`src/rtl/s38584_arb_pkg.sv`:
```
`default_nettype none
// ============================================================================
// Module   : s38584_arb_pkg
// Brief    : Shared constants, FSM state type and channel index map for the
//            s38584 channel arbiter.
// Revision : 1.0 - initial release
// ============================================================================
package s38584_arb_pkg;

  localparam int NUM_REQ_DEF = 10;
  localparam int ID_W_DEF    = 4;

  typedef enum logic [1:0] {
    IDLE    = 2'd0,
    GRANT   = 2'd1,
    RELEASE = 2'd2
  } arb_state_e;

  // Channel index of each s38584 request flag within req[]
  localparam int CH_G5124 = 0;
  localparam int CH_G5471 = 1;
  localparam int CH_G5817 = 2;
  localparam int CH_G6163 = 3;
  localparam int CH_G6509 = 4;
  localparam int CH_G3466 = 5;
  localparam int CH_G3115 = 6;
  localparam int CH_G3817 = 7;
  localparam int CH_G4420 = 8;
  localparam int CH_G4427 = 9;

endpackage
`default_nettype wire

```
`src/rtl/s38584_rr_pick.sv`:
```
`default_nettype none
// ============================================================================
// Module   : s38584_rr_pick
// Brief    : Combinational rotating priority encoder. Returns the first set
//            request bit at or after ptr, scanning upward with wrap.
// Revision : 1.0 - initial release
// ============================================================================
module s38584_rr_pick #(
  parameter int NUM_REQ = 10,
  parameter int ID_W    = 4
) (
  input  logic [NUM_REQ-1:0] req,
  input  logic [ID_W-1:0]    ptr,
  output logic [ID_W-1:0]    win,
  output logic               any
);

  int idx;

  // Scan farthest offset first so the nearest set bit to ptr is written last
  always_comb begin
    win = '0;
    any = 1'b0;
    idx = 0;
    for (int off = NUM_REQ - 1; off >= 0; off--) begin
      idx = int'(ptr) + off;
      if (idx >= NUM_REQ) begin
        idx = idx - NUM_REQ;
      end
      if (req[idx]) begin
        win = ID_W'(idx);
        any = 1'b1;
      end
    end
  end

endmodule
`default_nettype wire

```
`src/rtl/s38584_chan_arbiter.sv`:
```
`default_nettype none
// ============================================================================
// Module   : s38584_chan_arbiter
// Brief    : Registered round-robin arbiter granting one of the ten s38584
//            channel request flags per service slot, gated by g35.
//            Optional forced release after TIMEOUT grant cycles is enabled
//            by defining S38584_ARB_TIMEOUT_EN.
// Revision : 1.0 - initial release
// ============================================================================
module s38584_chan_arbiter
  import s38584_arb_pkg::*;
#(
  parameter int NUM_REQ = NUM_REQ_DEF,
  parameter int ID_W    = ID_W_DEF,
  parameter int TIMEOUT = 15
) (
  input  logic               CK,
  input  logic               RST,
  input  logic               g35,
  input  logic [NUM_REQ-1:0] req,
  input  logic               done,
  output logic [NUM_REQ-1:0] gnt,
  output logic [ID_W-1:0]    gnt_id,
  output logic               busy,
  output logic               excl_ok,
  output logic               timeout
);

  // Reject configurations the index and counter logic cannot represent
  if (ID_W < $clog2(NUM_REQ) || TIMEOUT < 1) begin : g_cfg_check
    $error("s38584_chan_arbiter: unsupported NUM_REQ/ID_W/TIMEOUT");
  end

  arb_state_e         state_q, state_d;
  logic [ID_W-1:0]    ptr_q, ptr_d;
  logic [NUM_REQ-1:0] gnt_q, gnt_d;
  logic [ID_W-1:0]    gnt_id_q, gnt_id_d;
  logic               busy_q, busy_d;
  logic               excl_ok_q, excl_ok_d;
  logic               timeout_q, timeout_d;

  logic [ID_W-1:0]    pick_win;
  logic               pick_any;
  logic               norm_exit;
  logic               tmo_hit;
  logic [ID_W-1:0]    ptr_next;

  s38584_rr_pick #(
    .NUM_REQ (NUM_REQ),
    .ID_W    (ID_W)
  ) u_pick (
    .req (req),
    .ptr (ptr_q),
    .win (pick_win),
    .any (pick_any)
  );

`ifdef S38584_ARB_TIMEOUT_EN
  localparam int CNT_W = $clog2(TIMEOUT + 1);

  logic [CNT_W-1:0] cnt_q, cnt_d;

  // Grant-age counter: held at zero outside GRANT so it is clear on entry
  always_comb begin
    cnt_d   = '0;
    tmo_hit = 1'b0;
    if (state_q == GRANT) begin
      cnt_d   = cnt_q + CNT_W'(1);
      tmo_hit = (cnt_q == CNT_W'(TIMEOUT - 1));
    end
  end

  // Grant-age counter register
  always_ff @(posedge CK) begin
    if (RST) begin
      cnt_q <= '0;
    end else begin
      cnt_q <= cnt_d;
    end
  end
`else
  // Without the timeout feature a grant is only ended by its owner or g35
  assign tmo_hit = 1'b0;
`endif

  // Release conditions of the current grant and the pointer after it
  always_comb begin
    norm_exit = done | ~req[gnt_id_q] | ~g35;
    if (gnt_id_q == ID_W'(NUM_REQ - 1)) begin
      ptr_next = '0;
    end else begin
      ptr_next = gnt_id_q + ID_W'(1);
    end
  end

  // Next-state and registered-output logic of the arbitration FSM
  always_comb begin
    state_d   = state_q;
    ptr_d     = ptr_q;
    gnt_d     = gnt_q;
    gnt_id_d  = gnt_id_q;
    busy_d    = busy_q;
    timeout_d = 1'b0;
    excl_ok_d = ((gnt_q & (gnt_q - NUM_REQ'(1))) == '0);
    case (state_q)
      IDLE: begin
        if (g35 && pick_any) begin
          state_d  = GRANT;
          gnt_d    = NUM_REQ'(1) << pick_win;
          gnt_id_d = pick_win;
          busy_d   = 1'b1;
        end
      end
      GRANT: begin
        if (norm_exit || tmo_hit) begin
          state_d   = RELEASE;
          gnt_d     = '0;
          gnt_id_d  = '0;
          busy_d    = 1'b0;
          ptr_d     = ptr_next;
          // A normal exit in the same cycle hides the forced release
          timeout_d = tmo_hit & ~norm_exit;
        end
      end
      RELEASE: begin
        state_d = IDLE;
      end
      default: begin
        state_d  = IDLE;
        gnt_d    = '0;
        gnt_id_d = '0;
        busy_d   = 1'b0;
      end
    endcase
  end

  // State and output registers
  always_ff @(posedge CK) begin
    if (RST) begin
      state_q   <= IDLE;
      ptr_q     <= '0;
      gnt_q     <= '0;
      gnt_id_q  <= '0;
      busy_q    <= 1'b0;
      excl_ok_q <= 1'b1;
      timeout_q <= 1'b0;
    end else begin
      state_q   <= state_d;
      ptr_q     <= ptr_d;
      gnt_q     <= gnt_d;
      gnt_id_q  <= gnt_id_d;
      busy_q    <= busy_d;
      excl_ok_q <= excl_ok_d;
      timeout_q <= timeout_d;
    end
  end

  assign gnt     = gnt_q;
  assign gnt_id  = gnt_id_q;
  assign busy    = busy_q;
  assign excl_ok = excl_ok_q;
  assign timeout = timeout_q;

endmodule
`default_nettype wire

```
`config.mk`:
```
export PLATFORM = asap7
export DESIGN_NAME = s38584_chan_arbiter
export DESIGN_NICKNAME = d
export VERILOG_FILES = /design/src/rtl/s38584_arb_pkg.sv /design/src/rtl/s38584_rr_pick.sv /design/src/rtl/s38584_chan_arbiter.sv
export SDC_FILE = /design/constraint.sdc
export NUM_CORES = 1
export LEC_CHECK = 0
export ABC_AREA = 1
export BUFFER_PORTS_ARGS = -buffer_cell BUFx2_ASAP7_75t_R
export CAP_MARGIN = 10
export CORE_MARGIN = 1.5
export CORE_UTILIZATION = 40
export CORNER = TC
export DETAILED_ROUTE_END_ITERATION = 12
export PLACE_DENSITY_LB_ADDON = 0.25
export SYNTH_ARGS = -nofsm -noshare
export SYNTH_HDL_FRONTEND = slang
export SYNTH_SLANG_ARGS = --single-unit
export TNS_END_PERCENT = 50
```
`constraint.sdc`:
```
# times in ps, capacitances in fF
create_clock -name CK -period 830 [get_ports CK]
set_clock_uncertainty 15 [all_clocks]
set_input_delay 0 -clock CK [delete_from_list [all_inputs] [get_ports CK]]
set_output_delay 0 -clock CK [all_outputs]
set_load 3 [all_outputs]
```
Yosys cells after proc, flatten, opt, wreduce, memory -nomap -nowiden
Index checks and enable logic that the tools add are counted.
{"block": "op_classes", "div_mod_pow": 0, "n_lt_le_gt_ge": 21, "mul": 0, "shifts": 1, "n_addsub": 21, "muxes": 75, "n_reduce_logical": 6, "n_bitwise": 6, "eq_ne": 5}
{"op": "less-than comparator 32 x 6 -> 1 bit (second input constant)", "n": 10}
{"op": "2-to-1 mux 32 bit", "n": 10}
{"op": ">= comparator 32 x 5 -> 1 bit (second input constant)", "n": 9}
{"op": "subtractor 32 x 5 -> 32 bit (second input constant)", "n": 9}
{"op": "2-to-1 mux 4 bit", "n": 13}
{"op": "binary-select mux 1 bit (select 4 bit)", "n": 11}
{"op": "2-to-1 mux 1 bit", "n": 33}
{"op": "one-hot mux 10 bit (3 select lines)", "n": 1}
{"op": "adder 4 x 3 -> 5 bit (second input constant)", "n": 4}
{"op": "2-to-1 mux 10 bit", "n": 2}
{"op": "one-hot mux 4 bit (3 select lines)", "n": 1}
{"op": "adder 4 x 2 -> 5 bit (second input constant)", "n": 2}
{"op": "adder 4 x 4 -> 5 bit (second input constant)", "n": 2}
{"op": "bitwise AND 10 bit", "n": 1}
{"op": "zero test 10 bit", "n": 1}
{"op": "left shift 1 x 4 -> 10 bit (first input constant)", "n": 1}
{"op": "subtractor 10 x 1 -> 10 bit (second input constant)", "n": 1}
{"op": "adder 4 x 1 -> 5 bit (second input constant)", "n": 1}
{"op": "less-than comparator 4 x 5 -> 1 bit (second input constant)", "n": 1}
{"op": "subtractor 4 x 4 -> 5 bit (second input constant)", "n": 1}
{"op": "adder 4 x 1 -> 4 bit (second input constant)", "n": 1}
{"op": "equality test 4 bit (second input constant)", "n": 1}
{"op": ">= comparator 4 bit (second input constant)", "n": 1}
{"op": "2-to-1 mux 2 bit", "n": 2}
{"op": "other kinds (11)", "n": 16}
{"block": "word_totals", "word_cells": 141, "latchBits": 0, "reg_bits": 22, "output_inout_bits": 17, "mem_bits_ro": 0, "memories": 0, "in_bits": 14, "ramBits": 0}

Logic depth before layout (Yosys ltp)
Gate-level depths: netlist of the first run.
{"block": "depth", "depth_word": 19, "mapped_depth": 19, "ltp_nobuf": 18}

Modules after synthesis
Synthesis of the first run repeated with hierarchy kept, for this count alone.
{"block": "unflattened", "hier_cells": 515, "area_unflattened_um2": 53.990}
{"mod": "s38584_rr_pick", "area_each_um2": 32.688, "cells_each": 336, "instances": 1, "seq_area_each_um2": 0.000}
{"mod": "s38584_chan_arbiter", "area_each_um2": 21.301, "cells_each": 179, "instances": 1, "seq_area_each_um2": 6.415}

Worst setup path before layout of the first run
No wires, ideal clock.
{"block": "synth_timing", "kind": "register -> register", "startpoint": "register ptr_q[2]", "endpoint": "register gnt_q[4], in the netlist gnt[4]", "n_path_buf": 2, "path_stages_with_launch": 18, "slack_ps": 353.9, "period_less_slack_ps": 476.1, "required_ps": 793.5, "arrival_time_ps": 439.6, "setup_time_ps": 21.5, "path_cell_list": "DFFHQNx1 BUFx6f NOR2x1 INVx1 NAND2x2 NOR2x1 AOI211x1 NOR2x1 NOR2x1 NOR2x2 AND3x1 AND2x2 NAND2x1 OAI21x1 AND2x4 BUFx12f NAND2x1 AOI21x1"}
{"block": "synth_via", "elab_chain_cells": 19, "elab_cells_between_ends": 95, "cone_classes": "add/sub: 19; order compare: 10; eq/ne: 1; shift: 1; mux: 62; reduce/logical: 2"}
{"item": "start: declaration", "line": "s38584_chan_arbiter.sv:35", "source": "logic [ID_W-1:0] ptr_q, ptr_d;"}
{"item": "start signal: assignment", "line": "s38584_chan_arbiter.sv:149", "source": "ptr_q <= ptr_d;"}
{"item": "adder 4 x 4 -> 5 bit", "line": "s38584_rr_pick.sv:26", "source": "idx = int'(ptr) + off;"}
{"item": "subtractor 32 x 5 -> 32 bit or >= comparator 32 x 5 -> 1 bit (tied branches)", "line": "s38584_rr_pick.sv:28, s38584_rr_pick.sv:27"}
{"item": "2-to-1 mux 32 bit", "line": "s38584_rr_pick.sv:27", "source": "if (idx >= NUM_REQ) begin"}
{"item": "binary-select mux 1 bit (select 4 bit)", "line": "s38584_rr_pick.sv:30", "source": "if (req[idx]) begin"}
{"item": "2-to-1 mux 1 bit (implied by the code) (2 in a row)", "line": "s38584_rr_pick.sv:30"}
{"item": "2-to-1 mux 4 bit or 2-to-1 mux 1 bit (tied branches) (10 in a row)", "line": "s38584_rr_pick.sv:30"}
{"item": "left shift 1 x 4 -> 10 bit or logical AND 1 bit (tied branches)", "line": "s38584_chan_arbiter.sv:109, s38584_chan_arbiter.sv:107"}
{"item": "2-to-1 mux 10 bit or != test 2 bit (tied branches)"}
{"item": "one-hot mux 10 bit (3 select lines) or AND reduction 3 bit (tied branches)"}
{"item": "end signal: assignment", "line": "s38584_chan_arbiter.sv:150", "source": "gnt_q <= gnt_d;"}
{"item": "end: declaration", "line": "s38584_chan_arbiter.sv:36", "source": "logic [NUM_REQ-1:0] gnt_q, gnt_d;"}
Several ways; a longest one is shown, not always the timed one. The select of a mux whose other input is x is not followed.
A chain may end at the register's enable or synchronous reset.

Worst setup path in the final report of the first run
{"block": "layout_timing", "startpoint": "register ptr_q[1]", "endpoint": "register gnt_id_q[0], in the netlist gnt_id[0]"}
{"block": "layout_via", "elab_chain_cells": 19, "elab_cells_between_ends": 94, "cone_classes": "add/sub: 19; order compare: 10; eq/ne: 1; mux: 62; reduce/logical: 2"}
{"item": "adder 4 x 4 -> 5 bit", "line": "s38584_rr_pick.sv:26"}
{"item": "subtractor 32 x 5 -> 32 bit or >= comparator 32 x 5 -> 1 bit (tied branches)", "line": "s38584_rr_pick.sv:28, s38584_rr_pick.sv:27"}
{"item": "2-to-1 mux 32 bit", "line": "s38584_rr_pick.sv:27"}
{"item": "binary-select mux 1 bit (select 4 bit)", "line": "s38584_rr_pick.sv:30"}
{"item": "2-to-1 mux 1 bit (implied by the code) (2 in a row)", "line": "s38584_rr_pick.sv:30"}
{"item": "2-to-1 mux 1 bit (10 in a row)", "line": "s38584_rr_pick.sv:30"}
{"item": "logical AND 1 bit", "line": "s38584_chan_arbiter.sv:107", "source": "if (g35 && pick_any) begin"}
{"item": "!= test 2 bit (no line)"}
{"item": "AND reduction 3 bit (no line)"}
{"item": "end signal: assignment", "line": "s38584_chan_arbiter.sv:151", "source": "gnt_id_q <= gnt_id_d;"}
{"item": "end: declaration", "line": "s38584_chan_arbiter.sv:37", "source": "logic [ID_W-1:0] gnt_id_q, gnt_id_d;"}
Several ways; a longest one is shown, not always the timed one. The select of a mux whose other input is x is not followed.

==> flow_summary_export.csv, run 1 <==
group,metric,value,unit
synth,avgSynthCellArea,0.103,um^2
placement,dpl_cell_area,50.4,um^2
route,firstDrtPassIters,3,
die,io_pins,31,
final_layout,nets,504,
cts,cts_made_buffers,3,
setup_path,path_class,"reg -> reg",
synth,synth_nets,477,
grt,grt_pass1_vias,3453,
timing,worst_pin_slew,191,ps
setup_path,cp_num_buf_inv,0,
final_layout,final_common_cell,"INVx1",
setup_path,worst_path_max_delay_cell,"DFFHQNx1",
cts,cts_hold_buffers,5,
timing,max_slew_margin,0.402,
synth,ys_ff_latch,22,
final_layout,post-route-cell-area,51.1,um^2
final_layout,multiInputGateArea,35.6,um^2
final_layout,syn2layout_area_growth,7.65,%
die,dieArea,193,um^2
timing,fin_crit_sh,0.705,
synth,synth_top_cell_area_share,0.135,
timing,drv_slew,0,
run_status,outcome,"finished, final reports clean",
synth,synth_top_cell_by_area,"DFFHQNx1",
route,drt_iter0_markers,81,
grt,grt.total_usage,0.0636,
route,wl_per_cell,1.76,um
setup_path,cpPeakStageDelay,134,ps
final_layout,drive_gt1_frac,0.256,
synth,yosys.area_share.xor_xnor,0.0203,
cts,htree_levels,1,
synth,syn_inst,463,
route,drc_errors,0,
route,viasPerCell,6.56,
cts,cts_resized,0,
placement,io_buffers,29,
route,ant_nets,0,
cts,clkSlewWorstSetupHoldPaths,26,ps
synth,async_flop_share,0,
synth,synth_comb_area_leader,"simple AND/OR/NAND/NOR gates",
synth,yosys.cell_types.count,31,
final_layout,layout_common_cells,"INVx1 (78), NAND2x1 (58), AOI21x1 (49)",
synth,synthAdderAreaFrac,0.00276,
die,die_w,13.9,um
final_layout,fillers,638,
timing,setup_viol,0,
die,start_util,0.415,
power,p_leak,41.9,nW
synth,synthSimpleGateAreaFrac,0.366,
timing,max_freq,1710,MHz
die,fp-row-count,39,
timing,fin_crit,585,ps
setup_path,arrival,614,ps
cts,clock_sink_count,22,
die,coreArea,114,um^2
grt,grt_max_degree,20,
min_path,min-delay-path-class,"in -> reg",
setup_path,worstPathRequired,859,ps
placement,dpl.hpwl,864,um
cts,clkLatencyLatePin,54,ps
final_layout,ff_latch_area,6.42,um^2
timing,hold_viol_final,0,
final_layout,antennaDiodeCount,0,
power,ir_drop,0.00173,V
cts,cts_root_buf,"BUFx4",
synth,synth_compound_area_frac,0.361,
synth,yosysWarnings,1,
setup_path,path_cells,"NOR2x2 > OAI21x1 > NAND2x2 > NOR2x1 > AOI211x1 > NOR2x1 > NOR2x1 > NOR2x2 > AND3x1 > AND2x2 > NAND2x1 > OAI21x1 > AND2x4 > AO21x1 > AND2x2",
job,maxCapViolCount,0,
synth,ys_dominant_reg_cell,"DFFHQNx1",
timing,rsz0062_at_grt,"no",
setup_path,start_kind,"flip-flop",
route,num_vias,3722,
cts,postCtsSetupBuffers,0,
placement,gp_congestion,0.575,
grt,grt_overflow,0,
setup_path,cpMostUsedCell,"NOR2x1",
grt,grt_pass1_wl,1650,um
cts,cts_tree,"built",
setup_path,r2r_setup_slack,245,ps
route,routed_wl,999,um
synth,synth_area,47.5,um^2
synth,yosysSeqAreaShare,0.135,
timing,fin_tns_setup,0,ps
synth,ys_top_cells_by_area,"DFFHQNx1 (14%), AOI21x1 (12%), NAND2x1 (11%), OAI21x1 (10%), NOR2x1 (8.1%)",
setup_path,critPathMaxFanout,18,
setup_path,critPathTopFamily,"simple AND/OR/NAND/NOR gates",
cts,cts_buffer_depth,2,
setup_path,crit_path_end_kind,"flip-flop",
die,fp.dieH,13.9,um
power,p_per_area,4630,mW/mm^2
## report_power, final
group	switching (mW)	internal [mW]	total, mW
Combinational	0.110	0.0651	0.175
Clock	0.0104	0.00709	0.0175
Sequential	0.00691	0.0370	0.0440
## sequential cells by signal, indices dropped and copies added, names as in the netlist
register / count
busy: 1
excl_ok: 1
gnt: 10
gnt_id: 4
ptr_q: 4
state_q: 2
## metal layers
metal / vias to the layer above / track usage / routed length (um)
M7: - / 0 / 0
M6: 0 / 0 / 0
M5: 0 / 0.00835 / 14
M4: 19 / 0.0124 / 59
M3: 150 / 0.133 / 503
M2: 2013 / 0.152 / 421
M1: 1540 / - / -
## worst paths after layout
kind / end / from / depth (start not counted)
setup / recovery: gnt_id[0] / ptr_q[1] / 15
hold / removal: state_q[0] / done / 6
setup reg to reg: gnt_id[0] / ptr_q[1] / 15
hold reg to reg: gnt[9] / gnt[9] / 3
## cell families (layout without fill, tap and decap cells)
group | count (synthesis) | after routing
AOI/OAI and AO/OA | 158 | 158
buffers and inverters | 97 | 123
adders and majority gates | 1 | 1
and+or+nand+nor | 178 | 178
xor gates and xnor gates | 6 | 6
DFF | 22 | 22
other | 1 | 1
## cells in the mapped netlist (6+ instances only)
| master | instances |
|---|---|
| NAND2x2 | 10 |
| OAI21x1 | 42 |
| NOR2x1 | 44 |
| DFFHQNx1 | 22 |
| BUFx6f | 6 |
| AND3x1 | 15 |
| AO21x1 | 36 |
| INVx1 | 78 |
| OR3x1 | 6 |
| AND2x2 | 28 |
| OA21x2 | 24 |
| NAND2x1 | 58 |
| AOI21x1 | 49 |
| NAND3x1 | 7 |
## tightest hold or removal path, stage by stage
cell	delay, ps
BUFx2	13
INVx1	6
AND3x1	18
BUFx2	19
AND3x1	13
OA21x2	22
## metrics by stage
stage	setup slack (ps)	util	power (mW)	hold WS (ps)	instances
final	245	0.447	0.237	5.71	567
after detailed placement	241	0.441	0.221	27.4	558
after CTS	245	0.447	0.238	4.94	567
after floorplan	354	-	0.204	5.46	463
after global placement	254	0.441	0.220	27.3	558
after global routing	219	0.447	0.248	8.54	567
## cell type report
type / count / share of cell area
Inverter: 84 / 0.0747
Tie cell: 1 / 0.000856
Sequential cell: 22 / 0.125
Tap cell: 78 / 0.0445
Clock buffer: 3 / 0.00599
Clock inverter: 1 / 0.00143
Timing Repair Buffer: 35 / 0.0502
Multi-Input combinational cell: 343 / 0.697
No activity file was read; power rests on OpenSTA's default activity.
==> run 2: changes to the inputs <==
- clock period: 830 -> 585 ps (I/O delays scaled with it)
==> flow_summary_export.csv, run 2 (synthesized netlist as in run 1, its figures left out) <==
group,metric,value,unit
run_status,outcome,"finished, final reports clean",
route,wl_m4,53,um
die,die_w,13.9,um
timing,fin_crit_sh,0.898,
cts,cts_buffer_depth,2,
final_layout,fillers,628,
cts,clkSlewWorstSetupHoldPaths,27,ps
final_layout,syn2layout_area_growth,8.90,%
timing,max_freq,1900,MHz
setup_path,arrival,551,ps
cts,cts_tree,"built",
power,p_per_area,6570,mW/mm^2
grt,grt_max_degree,14,
cts,cts_made_buffers,3,
route,firstDrtPassIters,3,
placement,io_buffers,29,
cts,cts_root_buf,"BUFx4",
route,wl_m3,545,um
die,fp-row-count,39,
grt,grt_pass1_vias,3473,
route,routed_wl,1050,um
power,switching_power,0.184,mW
route,drt-m2-wl,424,um
power,seqPwrFrac,0.176,
power,combPwrFrac,0.748,
setup_path,critPathMaxFanout,10,
timing,fin_crit,525,ps
min_path,min_from,"g35",
job,maxCapViolCount,0,
grt,grt.total_usage,0.0653,
route,drc_errors,0,
final_layout,antennaDiodeCount,0,
timing,setup_viol,0,
cts,clock_sink_count,22,
min_path,min-delay-path-class,"in -> reg",
route,drt_iter0_markers,45,
timing,worst_pin_slew,115,ps
setup_path,worstPathRequired,611,ps
final_layout,layout_common_cells,"INVx1 (78), NAND2x1 (58), AOI21x1 (49)",
final_layout,final_common_cell,"INVx1",
final_layout,largest_reg_flops,10,
cts,cts_resized,0,
timing,fin_tns_setup,0,ps
cts,postCtsSetupBuffers,0,
cts,clkLatencyLatePin,54,ps
final_layout,stdcell_count,574,
setup_path,path_class,"reg -> reg",
power,ir_drop,0.00195,V
setup_path,r2r_start,"ptr_q[1]",
final_layout,nets,511,
route,viasPerCell,6.58,
power,sw_frac_of_total,0.540,
route,ant_nets,0,
route,num_vias,3778,
power,power,0.340,mW
timing,max_slew_margin,0.641,
timing,drv_slew,0,
power,p_leak,42.8,nW
placement,gp_congestion,0.598,
power,clkPwrFrac,0.075,
timing,hold_viol_final,0,
power,internal-power,0.156,mW
die,coreArea,114,um^2
route,wl_per_cell,1.82,um
grt,grt_overflow,0,
cts,htree_levels,1,
setup_path,crit_start,"ptr_q[1]",
timing,hold_slack,4.03,ps
timing,rsz0062_at_grt,"no",
die,fp.dieH,13.9,um
setup_path,crit_path_end_kind,"flip-flop",
placement,dp_cells,564,
grt,grt_pass1_wl,1680,um
die,start_util,0.415,
final_layout,drive_gt1_frac,0.266,
setup_path,start_kind,"flip-flop",
die,io_pins,31,
die,dieArea,193,um^2
placement,dpl.hpwl,886,um
run 2: layout make-up:
class                      instances  area (um^2)  share of cell area
multi-input combinational        343         35.6               0.689
tie                                1       0.0437            0.000846
clock buffer                       3        0.306             0.00592
sequential                        22         6.42               0.124
clock inverter                     1       0.0729             0.00141
tap                               78         2.27              0.0440
inverter                          84         3.82              0.0739
timing repair buffer              42         3.16              0.0612
run 2: path summary, 6_finish.rpt:
path / end / slack, ps / depth (start not counted)
min reg2reg: gnt[9] / 61 / 3
max reg2reg: gnt[9] / 60 / 16
min: state_q[0] / 4 / 5
max: gnt[9] / 60 / 16
run 2: critical path: stages (launching register included):
cell      delay [ps]
DFFHQNx1          98
BUFx3             49
XOR2x2            46
NAND2x1           18
INVx1             20
NOR2x1            12
OR3x1             32
AO21x1            29
AND2x2            32
AND3x1            20
AND2x2            20
NAND2x1           11
OAI21x1           24
BUFx3             34
NOR2x1            21
NAND2x1           14
AOI21x1           13
run 2: per-layer routing:
| metal | GRT usage | vias to the layer above | share of wire |
|---|---|---|---|
| M4 | 0.00976 | 21 | 0.051 |
| M6 | 0 | 0 | 0 |
| M7 | 0 | - | 0 |
| M5 | 0.0115 | 0 | 0.021 |
| M3 | 0.143 | 140 | 0.52 |
| M2 | 0.149 | 2063 | 0.41 |
| M1 | - | 1554 | - |
run 2: power groups by stage:
stage / registers [mW] / clock network (mW) / logic (mW)
5_1_grt: 0.0603 / 0.0272 / 0.267
3_5_place_dp: 0.0618 / 0 / 0.254
6_report: 0.0599 / 0.0256 / 0.254
3_3_place_gp: 0.0617 / 0 / 0.253
2_1_floorplan: 0.0582 / 0 / 0.231
4_1_cts: 0.0598 / 0.0257 / 0.255
run 2: through the flow:
step	util	area (um^2)	setup WS (ps)
final	0.452	51.7	59.8
after global routing	0.452	51.7	40.8
after CTS	0.452	51.7	58.8
after detailed placement	0.445	50.9	59.7
after global placement	0.445	50.9	68.9
after floorplan	-	47.5	109
run 2: repair_timing:
action,CTS,global route
hold buffers,6,0
hold endpoints to repair,14,0
setup endpoints to repair,0,0
==> run 3: changes to the inputs <==
- ABC_AREA: 1 -> unset
- CTS_BUF_LIST: unset -> BUFx4_ASAP7_75t_R BUFx8_ASAP7_75t_R
==> flow_summary_export.csv, run 3 <==
group,metric,value,unit
run_status,outcome,"finished, final reports clean",
die,io_pins,31,
route,drc_errors,0,
synth,synth.most_common_cell,"AO21x1",
job,maxCapViolCount,0,
grt,grt_overflow,0,
synth,synth_top_cell_area_share,0.145,
setup_path,crit_path_end_kind,"flip-flop",
placement,gp_congestion,0.586,
synth,synthTopCellsByCount,"AO21x1 (44), AND2x2 (40), INVx1 (37), NAND2x1 (27), NOR2x1 (23)",
synth,synth_top_cell_by_area,"DFFHQNx1",
cts,clkLatencyLatePin,54,ps
placement,dp_slack,50.0,ps
cts,cts_tree,"built",
route,num_vias,3978,
final_layout,drive_gt1_frac,0.369,
die,fp-row-count,38,
setup_path,arrival,565,ps
power,ir_drop,0.00192,V
cts,cts_resized,0,
synth,async_flop_share,0,
route,ant_nets,0,
setup_path,start_kind,"flip-flop",
power,p_per_area,5730,mW/mm^2
final_layout,layout_common_cells,"AO21x1 (44), AND2x2 (40), INVx1 (37)",
synth,yosysWarnings,1,
timing,max_freq,1860,MHz
route,firstDrtPassIters,4,
grt,grt_max_degree,27,
timing,post-route-worst-setup-slack,46.1,ps
setup_path,path_class,"reg -> reg",
cts,cts_root_buf,"BUFx4",
final_layout,final_common_cell,"AO21x1",
timing,fin_crit,539,ps
final_layout,nets,449,
synth,synth_area,44.3,um^2
cts,htree_levels,1,
route,routed_wl,1110,um
synth,yosysSeqAreaShare,0.145,
placement,io_buffers,29,
cts,cts_made_buffers,3,
synth,avgSynthCellArea,0.109,um^2
grt,grt_pass1_vias,3416,
die,coreArea,107,um^2
timing,setup_viol,0,
die,die_w,13.5,um
final_layout,largest_reg_flops,10,
route,drt_iter0_markers,116,
cts,cts_hold_buffers,5,
final_layout,syn2layout_area_growth,9.37,%
grt,grt.total_usage,0.0720,
power,p_leak,41.7,nW
cts,clkSlewWorstSetupHoldPaths,26,ps
cts,clock_sink_count,22,
setup_path,worstPathRequired,611,ps
final_layout,final_util,0.451,
cts,postCtsSetupBuffers,0,
die,dieArea,183,um^2
cts,cts_buffer_depth,2,
timing,fin_crit_sh,0.921,
die,fp.dieH,13.5,um
synth,synth_nets,422,
setup_path,critPathMaxFanout,18,
synth,ys_ff_latch,22,
min_path,min-delay-path-class,"in -> reg",
route,wl_per_cell,2.17,um
timing,hold_viol_final,0,
power,power,0.278,mW
timing,rsz0062_at_grt,"no",
timing,max_slew_margin,0.653,
synth,ys_top_cells_by_area,"DFFHQNx1 (14%), AO21x1 (8.7%), AND2x2 (7.9%), OA211x2 (5.8%), NAND2x1 (5.3%)",
timing,worst_pin_slew,111,ps
timing,fin_tns_setup,0,ps
die,start_util,0.413,
route,viasPerCell,7.80,
synth,yosys.cell_types.count,44,
grt,grt_pass1_wl,1720,um
synth,syn_inst,408,
timing,drv_slew,0,
final_layout,antennaDiodeCount,0,
synth,ys_dominant_reg_cell,"DFFHQNx1",
placement,dpl.hpwl,889,um
-- run 3: through the flow --
stage	area (um^2)	hold slack, ps	std cells
6_report	48.5	3.35	510
5_1_grt	48.5	3.56	510
4_1_cts	48.5	0.676	510
3_5_place_dp	47.7	20.8	501
3_3_place_gp	47.7	21.3	501
2_1_floorplan	44.3	13.5	408
-- run 3: report_power, final --
group          internal [mW]  switching, mW  total (mW)  leakage (nW)
registers             0.0517        0.00641      0.0581          4.87
clock network         0.0101         0.0151      0.0252         0.435
logic                 0.0877          0.107       0.194          36.4
-- run 3: worst max-delay path, cell delays in order (launching register included) --
cell and delay (ps):
DFFHQNx1 89, BUFx6f 40, XOR2x2 32, OA211x2 43, OR3x1 31, OA211x2 45, OR3x1 41, AO211x2 29
OR4x1 38, AO21x1 26, AND2x2 25, OR4x1 47, OAI22x1 18
-- run 3: area by class of cell --
| class | count | area [um^2] |
|---|---|---|
| clock inverter | 1 | 0.0729 |
| multi-input combinational | 324 | 34.2 |
| timing repair buffer | 44 | 3.47 |
| inverter | 39 | 1.75 |
| tap | 76 | 2.22 |
| sequential | 22 | 6.42 |
| fill | 592 | 59.0 |
| tie | 1 | 0.0437 |
| clock buffer | 3 | 0.306 |
-- run 3: worst paths after layout --
| kind | from | end | slack [ps] | cells after the start |
|---|---|---|---|---|
| setup reg to reg | ptr_q[3] | gnt[7] | 46 | 12 |
| hold / removal | RST | gnt[4] | 3 | 5 |
| hold reg to reg | gnt[7] | gnt[7] | 41 | 1 |
| setup / recovery | ptr_q[3] | gnt[7] | 46 | 12 |
-- run 3: logic make-up (layout without fill, tap and decap cells) --
logic type                 Yosys count  count (layout)  share of synthesized area
DFF                                 22              22                      0.145
buffers and inverters               61              87                     0.0825
other                                1               1                   0.000987
xor gates and xnor gates             3               3                     0.0112
adders and majority gates            2               2                    0.00592
AOI/OAI and AO/OA                  149             149                      0.400
and+or+nand+nor                    170             170                      0.354
-- run 3: routing by layer --
layer  global-route usage  part of all wire  vias up  wire (um)
M5                0.00966             0.014        0         15
M4                 0.0131             0.092       19        102
M3                  0.151              0.51      262        567
M2                  0.172              0.38     2161        424
M7                      0                 0        -          0
M1                      -                 -     1536          -
M6                      0                 0        0          0
